===== config.mk =====
export PLATFORM = asap7
export DESIGN_NAME = gpi_arbiter
export DESIGN_NICKNAME = d
export VERILOG_FILES = /design/src/rtl/gpi_pkg.sv /design/src/rtl/rr_picker.sv /design/src/rtl/gpi_arbiter.sv
export SDC_FILE = /design/constraint.sdc
export NUM_CORES = 1
export LEC_CHECK = 0
export BUFFER_PORTS_ARGS = -buffer_cell BUFx3_ASAP7_75t_R
export CORE_MARGIN = 2.5
export CORE_UTILIZATION = 54
export CORNER = BC
export DETAILED_ROUTE_END_ITERATION = 10
export PLACE_DENSITY = 0.95
export SETUP_SLACK_MARGIN = 2.0
export SKIP_LAST_GASP = 1
export SLEW_MARGIN = 20
export SYNTH_ARGS = -nofsm -noshare
export SYNTH_HDL_FRONTEND = slang
export SYNTH_HIERARCHICAL = 1
export SYNTH_MINIMUM_KEEP_SIZE = 0
export SYNTH_SLANG_ARGS = --single-unit
export TNS_END_PERCENT = 1

===== constraint.sdc =====
# times in ps, capacitances in fF
create_clock -name clk -period 502 [get_ports clk]
set_input_delay 100.4 -clock clk [delete_from_list [all_inputs] [get_ports clk]]
set_output_delay 100.4 -clock clk [all_outputs]
set_load 10 [all_outputs]

===== src/rtl/gpi_pkg.sv =====
// Shared definitions for the GPI arbiter: FSM state encoding and index-width helper.
package gpi_pkg;

    typedef enum logic [1:0] {
        IDLE  = 2'd0,
        ISSUE = 2'd1,
        RESP  = 2'd2
    } state_e;

    // Index width for n requesters, never narrower than one bit.
    function automatic int idx_width(input int n);
        return (n > 1) ? $clog2(n) : 1;
    endfunction

endpackage


===== src/rtl/rr_picker.sv =====
// Combinational round-robin picker: first eligible requester at or after start_i,
// wrapping explicitly at N so non-power-of-2 counts work.
module rr_picker
    import gpi_pkg::*;
#(
    parameter int N  = 2,
    parameter int IW = idx_width(N)
) (
    input  logic [N-1:0]  req_i,
    input  logic [IW-1:0] mask_idx_i,
    input  logic          mask_en_i,
    input  logic [IW-1:0] start_i,
    output logic          valid_o,
    output logic [IW-1:0] idx_o
);

    logic [N-1:0] elig;
    logic [N-1:0] rot;
    logic [IW:0]  sum;

    always_comb begin
        elig = '0;
        for (int i = 0; i < N; i++) begin
            elig[i] = req_i[i] && !(mask_en_i && (mask_idx_i == IW'(i)));
        end
        // rot[k] is the requester sitting k places after start_i.
        rot     = N'({elig, elig} >> start_i);
        valid_o = 1'b0;
        idx_o   = '0;
        sum     = '0;
        for (int k = N - 1; k >= 0; k--) begin
            if (rot[k]) begin
                valid_o = 1'b1;
                sum     = {1'b0, start_i} + (IW+1)'(k);
                if (sum >= (IW+1)'(N)) begin
                    sum = sum - (IW+1)'(N);
                end
                idx_o = sum[IW-1:0];
            end
        end
    end

endmodule


===== src/rtl/gpi_arbiter.sv =====
// Round-robin arbiter sharing one GPI slave port between N_MASTERS requesters;
// each access is a one-cycle strobe followed by a one-cycle ack.
module gpi_arbiter
    import gpi_pkg::*;
#(
    parameter int N_MASTERS = 2,
    parameter int ADDR_W    = 32,
    parameter int DATA_W    = 32
) (
    input  logic                        clk,
    input  logic                        rst_n,
    input  logic [N_MASTERS-1:0]        m_req,
    input  logic [N_MASTERS-1:0]        m_write,
    input  logic [N_MASTERS*ADDR_W-1:0] m_addr,
    input  logic [N_MASTERS*DATA_W-1:0] m_wdata,
    output logic [N_MASTERS-1:0]        m_ack,
    output logic [DATA_W-1:0]           m_rdata,
    output logic                        gpi_read,
    output logic                        gpi_write,
    output logic [ADDR_W-1:0]           gpi_addr,
    output logic [DATA_W-1:0]           gpi_wdata,
    input  logic [DATA_W-1:0]           gpi_rdata,
    output state_e                      dbg_state
);

    localparam int IW = idx_width(N_MASTERS);

    state_e              state_q, state_d;
    logic [IW-1:0]       rr_ptr_q, rr_ptr_d;
    logic [IW-1:0]       cur_idx_q, cur_idx_d;
    logic                write_q, write_d;
    logic [ADDR_W-1:0]   addr_q, addr_d;
    logic [DATA_W-1:0]   wdata_q, wdata_d;
    logic [DATA_W-1:0]   rdata_q, rdata_d;

    logic [IW-1:0]       next_ptr, pick_start, pick_idx;
    logic                pick_valid, in_resp;
    logic                sel_write;
    logic [ADDR_W-1:0]   sel_addr;
    logic [DATA_W-1:0]   sel_wdata;

    assign in_resp    = (state_q == RESP);
    assign next_ptr   = (cur_idx_q == IW'(N_MASTERS - 1)) ? '0 : cur_idx_q + IW'(1);
    // In RESP the current winner's req is still high, so mask it and start after it.
    assign pick_start = in_resp ? next_ptr : rr_ptr_q;

    rr_picker #(.N(N_MASTERS), .IW(IW)) u_picker (
        .req_i      (m_req),
        .mask_idx_i (cur_idx_q),
        .mask_en_i  (in_resp),
        .start_i    (pick_start),
        .valid_o    (pick_valid),
        .idx_o      (pick_idx)
    );

    always_comb begin
        sel_write = 1'b0;
        sel_addr  = '0;
        sel_wdata = '0;
        for (int i = 0; i < N_MASTERS; i++) begin
            if (pick_idx == IW'(i)) begin
                sel_write = m_write[i];
                sel_addr  = m_addr[i*ADDR_W +: ADDR_W];
                sel_wdata = m_wdata[i*DATA_W +: DATA_W];
            end
        end
    end

    always_comb begin
        state_d   = state_q;
        rr_ptr_d  = rr_ptr_q;
        cur_idx_d = cur_idx_q;
        write_d   = write_q;
        addr_d    = addr_q;
        wdata_d   = wdata_q;
        rdata_d   = rdata_q;
        case (state_q)
            IDLE: begin
                if (pick_valid) begin
                    cur_idx_d = pick_idx;
                    write_d   = sel_write;
                    addr_d    = sel_addr;
                    wdata_d   = sel_wdata;
                    state_d   = ISSUE;
                end
            end
            ISSUE: begin
                rdata_d = write_q ? '0 : gpi_rdata;
                state_d = RESP;
            end
            RESP: begin
                rr_ptr_d = next_ptr;
                if (pick_valid) begin
                    cur_idx_d = pick_idx;
                    write_d   = sel_write;
                    addr_d    = sel_addr;
                    wdata_d   = sel_wdata;
                    state_d   = ISSUE;
                end else begin
                    state_d = IDLE;
                end
            end
            default: state_d = IDLE;
        endcase
    end

    always_ff @(posedge clk or negedge rst_n) begin
        if (!rst_n) begin
            state_q   <= IDLE;
            rr_ptr_q  <= '0;
            cur_idx_q <= '0;
            write_q   <= 1'b0;
            addr_q    <= '0;
            wdata_q   <= '0;
            rdata_q   <= '0;
        end else begin
            state_q   <= state_d;
            rr_ptr_q  <= rr_ptr_d;
            cur_idx_q <= cur_idx_d;
            write_q   <= write_d;
            addr_q    <= addr_d;
            wdata_q   <= wdata_d;
            rdata_q   <= rdata_d;
        end
    end

    // Outputs decode straight from state so reset drops strobe and ack immediately.
    always_comb begin
        gpi_read  = (state_q == ISSUE) && !write_q;
        gpi_write = (state_q == ISSUE) && write_q;
        gpi_addr  = (state_q == ISSUE) ? addr_q : '0;
        gpi_wdata = (state_q == ISSUE) ? wdata_q : '0;
        m_ack     = '0;
        for (int i = 0; i < N_MASTERS; i++) begin
            m_ack[i] = in_resp && (cur_idx_q == IW'(i));
        end
        m_rdata   = rdata_q;
        dbg_state = state_q;
    end

endmodule


==> results.txt, run 1 <==
yosys warns: 33
die area: 297 sq um
Setup Buffers After CTS: 0
GRT overflow: 0
Worst Path Required: 402 ps
top_reg_cell synth: DFFASRHQNx1
chip height: 17.2 microns
CP delay by family, top: buffers and inverters
Synth top area share: 47.3%
fin crit period: 429 ps
Initial Util: 55.8%
Antenna Nets Post-Route: 0
pwr/cell area: 20,800 nW/um^2
DIE WIDTH: 17.2 microns
CTS Root Buffer Type: BUFx4
DR WL/cell: 2.31 microns
end of the worst register-to-register path: wdata_q[6]
Tot GR Track Use: 9.40%
Worst R2R Setup Slack: 124 ps
Hold Crit Start: wdata_q[5]
Startpoint Class: flip-flop
Initial DRC Count: 200
r2r worst-path depth: 8
f_max: 2.33 GHz
Post-CTS Hold Buffers: 0
status: finished, final reports clean
row count: 44
Sw Share: 52.1%
Syn Std Cell Area: 80.9 sq um
Antenna diodes: 0
cell-internal power: 1.10 mW
CTS Sinks: 101
first-pass GRT wire length: 3.52 mm
Critical Path End Type: output port
vias in the first global route: 6,249
Hold Path Cell Cnt: 1
number of vias per cell: 6.59
relative slew slack: 37.7%
synth cell count leaders: INVx1 (103), DFFASRHQNx1 (101), NAND2x1 (68)
layout cell share with drive strength beyond 1: 38.8%
Worst Hold Class: flip-flop to flip-flop
count leader, synth: INVx1
total design power: 2.30 mW
Detail Placement HPWL: 1.92 mm
RSZ-0062 raised after global routing: false
Vias: 6,765
final hold vios: 0
end-of-flow core utilization: 76.2%
Comb pwr share: 63.4%
IO buf count: 267
Worst Skew: 3.45 ps
Synth area leaders: DFFASRHQNx1 (47%), AOI21x1 (9.5%), OA211x2 (9.5%)
# Max-Cap Violations: 0
critical-path cell list: INVx2 -> NAND2x2 -> BUFx3 -> NOR2x1 -> BUFx3
Max VDD drop: 5.24 mV
post-synthesis async set-or-reset flop share: 100%
Filler Cells Inserted: 720
Lkg Pwr: 56.2 nW
core area: 145 sq um
CP bufs+invs: 3
io pins: 268
CP arrival: 328 ps
slowest cell on the critical path: DFFASRHQNx1
Clk network pwr share: 7.6%
nets: 1,100
Reg clk slew, reported paths: 21 ps
# H-tree levels: 3
Hold Crit Endpoint: wdata_q[5]
Final Setup Violations: 0
CTS buffer count: 9
TNS Setup: 0 ps
Resize count post-CTS: 0
Max FO, Critical Path: 57
DRC violation count after routing: 0
RR Startpoint: dbg_state[0]
Syn Area/Cell: 0.136 sq um
Crit path largest cell delay: 64 ps
max-slew violation count: 0
WS Path Type: flip-flop to output port
net switching power: 1.20 mW
flops & latches, synth: 101
Pre-antenna DRT Iters: 4
Syn Inst Count: 597
slew of the pin with the lowest slew margin: 199 ps
clk buf depth: 2
CTS tree: built
most frequent CP cell: BUFx3
Area growth, synth to finish: 36.5%
sequential share of power: 29.0%
final period utilization: 85.4%
share of the yosys chip area belonging to registers: 47.3%
area leader, netlist: DFFASRHQNx1
clock latency on the worst-skew pair: 49 ps
Distinct cells, synth: 16
Routed WL: 2.37 mm
largest net degree at the start of global routing: 69
RePlAce Congestion: 0.554
==> stage by stage <==
| stage | hold slack, ps | worst slack, ps | std cells | area [sq um] |
|---|---|---|---|---|
| 2_1_floorplan | 39.5 | 203 | 697 | 85.3 |
| 3_3_place_gp | 40.6 | 116 | 1009 | 108 |
| 3_5_place_dp | 40.8 | 113 | 1011 | 109 |
| 4_1_cts | 40.9 | 96.0 | 1027 | 111 |
| 5_1_grt | 41.9 | 67.6 | 1027 | 111 |
| 6_report | 40.6 | 73.3 | 1027 | 111 |
==> flip-flops by register name, summed over array words and instances, names as in the netlist <==
register	count
addr_q	32
m_rdata	32
wdata_q	32
dbg_state	2
cur_idx_q	1
rr_ptr_q	1
write_q	1
==> worst max path at each step <==
stage,from,endpoint,slack (ps),cells past startpoint
2_1_floorplan,dbg_state[1],addr_q[0],203,12
3_3_place_gp,m_req[1],addr_q[3],116,8
3_5_place_dp,m_req[1],wdata_q[28],113,8
4_1_cts,dbg_state[0],gpi_write,96,5
5_1_grt,dbg_state[0],gpi_addr[31],68,5
6_report,dbg_state[0],gpi_addr[11],73,5
==> final cells by class <==
cell class / count / area (sq um) / area share (%)
clock buffers: 13 / 1.52 / 1.37
clock inverters: 3 / 0.219 / 0.198
inverters: 106 / 4.68 / 4.24
multi-input cells: 339 / 34.2 / 31.0
flip-flops and latches: 101 / 38.3 / 34.6
well taps: 88 / 2.57 / 2.32
tie cells: 101 / 4.42 / 4.00
repair buffers: 276 / 24.6 / 22.3
==> layout by cell type, fill, tap and decap left out <==
master / count
INVx1: 103
BUFx16f: 2
BUFx2: 1
TIEHIx1: 101
OR3x1: 1
DFFASRHQNx1: 101
BUFx8: 3
AND3x1: 4
AOI21x1: 66
AND3x4: 1
INVx3: 3
NAND2x1: 68
NAND2x2: 2
AND4x1: 32
AO21x1: 34
NOR2x1: 65
BUFx3: 274
INVx2: 3
BUFx4: 9
OA211x2: 66
==> logic make-up (layout without fill, tap and decap cells) <==
family / Yosys count / after routing / share of synthesized area [%]
compound gates: 166 / 166 / 22.7
flops: 101 / 101 / 47.3
buf+inv: 156 / 398 / 10.5
other cells: 1 / 101 / 0.0540
simple gates: 173 / 173 / 19.4
==> power groups by stage <==
stage / registers (mW) / clock network, mW / logic (mW)
floorplan: 0.644 / 0 / 1.16
global placement: 0.674 / 0 / 1.44
detailed placement: 0.675 / 0 / 1.46
CTS: 0.665 / 0.175 / 1.46
global route: 0.674 / 0.183 / 1.50
finish: 0.665 / 0.175 / 1.46
==> routing by layer <==
layer | vias up | GRT usage [%] | wire length, microns
M7 | - | 0 | 0
M6 | 2 | 0 | 0
M5 | 4 | 6.18 | 248
M4 | 175 | 7.22 | 428
M3 | 627 | 15.6 | 964
M2 | 3445 | 18.1 | 729
M1 | 2512 | - | -
(Power assumes the default switching activity.)
==> run 2: changes to the inputs <==
--- a/config.mk
+++ b/config.mk
@@ -6,7 +6,7 @@
 export NUM_CORES = 1
 export LEC_CHECK = 0
 export BUFFER_PORTS_ARGS = -buffer_cell BUFx3_ASAP7_75t_R
-export CORE_MARGIN = 2.5
+export CORE_MARGIN = 1.2
 export CORE_UTILIZATION = 54
 export CORNER = BC
 export DETAILED_ROUTE_END_ITERATION = 10
==> run 2 against run 1 <==
  * Count of clock-buffer cells in the layout rose by 1
  * Critical path depth stayed put
  * Critical path type unchanged
  * Combinational power about the same
  * Utilization grew 0.98 points
  * Sequential cell count stayed put
  * Clock skew is 0.15 ps higher
  * Power increased by 1.1%
  * Hold slack better by 0.41 ps
  * Largest cell class unchanged
  * Wire length shrank 12%
  * Fmax shrank 0.10%
  * Design area up 0.83%
  * Via count rose by 0.69%
==> results.txt, run 2 (synthesized netlist as in run 1, its figures left out) <==
Lkg Pwr: 57.3 nW
status: finished, final reports clean
Reg clk slew, reported paths: 20 ps
Routed WL: 2.08 mm
Worst Skew: 3.59 ps
clk buf depth: 2
end of the worst register-to-register path: wdata_q[5]
Setup Buffers After CTS: 0
Startpoint Class: flip-flop
slew of the pin with the lowest slew margin: 194 ps
Initial Util: 56.1%
DR WL/cell: 2.03 microns
commonest non-fill, non-tap cell in the layout: BUFx3
layout cell share with drive strength beyond 1: 38.7%
TNS Setup: 0 ps
Tot GR Track Use: 11.5%
Post-CTS Hold Buffers: 0
final period utilization: 85.5%
total design power: 2.32 mW
r2r worst-path depth: 8
chip height: 14.6 microns
slowest cell on the critical path: NAND2x2
CTS buffer count: 9
Area growth, synth to finish: 37.6%
clock latency on the worst-skew pair: 49 ps
f_max: 2.33 GHz
Pre-antenna DRT Iters: 4
CTS Sinks: 101
CP arrival: 329 ps
Hold Path Cell Cnt: 1
Max FO, Critical Path: 35
Hold Crit Start: addr_q[30]
IO buf count: 267
critical-path cell list: INVx2 -> NAND2x2 -> BUFx3 -> NOR2x1 -> BUFx3
# H-tree levels: 3
Vias: 6,812
most frequent CP cell: BUFx3
DIE WIDTH: 14.6 microns
Worst Path Required: 402 ps
Final Setup Violations: 0
Critical Path End Type: output port
RePlAce Congestion: 0.575
RSZ-0062 raised after global routing: false
Detail Placement HPWL: 1.60 mm
first-pass GRT wire length: 3.16 mm
Initial DRC Count: 232
WS Path Type: flip-flop to output port
Worst R2R Setup Slack: 214 ps
# Max-Cap Violations: 0
vias in the first global route: 6,228
most frequent cells in the layout: BUFx3 (270), INVx1 (103), DFFASRHQNx1 (101), TIEHIx1 (101), NAND2x1 (68)
Worst Hold Class: flip-flop to flip-flop
relative slew slack: 39.3%
final hold vios: 0
io pins: 268
Crit path largest cell delay: 64 ps
Antenna diodes: 0
Max VDD drop: 5.24 mV
max-slew violation count: 0
RR Startpoint: dbg_state[0]
CTS Root Buffer Type: BUFx4
nets: 1,100
largest net degree at the start of global routing: 132
Antenna Nets Post-Route: 0
pwr/cell area: 20,800 nW/um^2
DRC violation count after routing: 0
Hold Crit Endpoint: addr_q[30]
fin crit period: 429 ps
die area: 214 sq um
number of vias per cell: 6.64
Resize count post-CTS: 0
GRT overflow: 0
row count: 44
core area: 144 sq um
CTS tree: built
[run 2: cell types whose count changed in the layout (fill, tap and decap cells not counted), sizes merged]
cell	previous run	this run
BUF	289	290
INV	109	107
[run 2: worst max-delay path: cells and delay by family, from the launching register on]
kind / cells / cell delay, ps
buf+inv: 3 / 113
flops: 1 / 63
simple gates: 2 / 79
[run 2: through the flow]
stage          setup WS [ps]  utilization (%)  instances  hold slack (ps)  instance area (sq um)
6_report                72.9             77.2       1026             41.0                    111
5_1_grt                 65.7             77.2       1026             41.9                    111
4_1_cts                 83.6             76.7       1024             41.1                    111
3_5_place_dp             139             75.3       1009             40.8                    109
3_3_place_gp             146             74.9       1007             40.6                    108
2_1_floorplan            203                -        697             39.5                   85.3
[run 2: layout make-up]
class / instances / area [sq um]
flip-flops and latches: 101 / 38.3
multi-input cells: 339 / 34.2
fillers: 723 / 32.9
repair buffers: 276 / 25.2
inverters: 106 / 4.68
tie cells: 101 / 4.42
well taps: 88 / 2.57
clock buffers: 14 / 1.97
clock inverters: 1 / 0.102
[run 2: worst max-delay path by stage]
stage / from / endpoint / cells past startpoint
final: dbg_state[0] / gpi_addr[27] / 5
after CTS: dbg_state[0] / gpi_addr[27] / 5
after detailed placement: dbg_state[0] / gpi_addr[27] / 5
after floorplan: dbg_state[1] / addr_q[0] / 12
after global routing: dbg_state[0] / gpi_wdata[28] / 5
after global placement: dbg_state[0] / gpi_addr[30] / 5
[run 2: power by group]
part	switching, mW	internal, mW	leakage [nW]
logic	0.956	0.494	43.7
registers	0.140	0.530	11.8
clock network	0.0998	0.103	1.76
total	1.19	1.13	57.3
[run 2: routing by layer]
metal  GRT usage (%)  vias up  wire (microns)
M7                 0        -               0
M5              7.31        0             208
M4              5.49      157             315
M6                 0        0               0
M2              26.1     3578             692
M1                 -     2511               -
M3              19.0      566             863
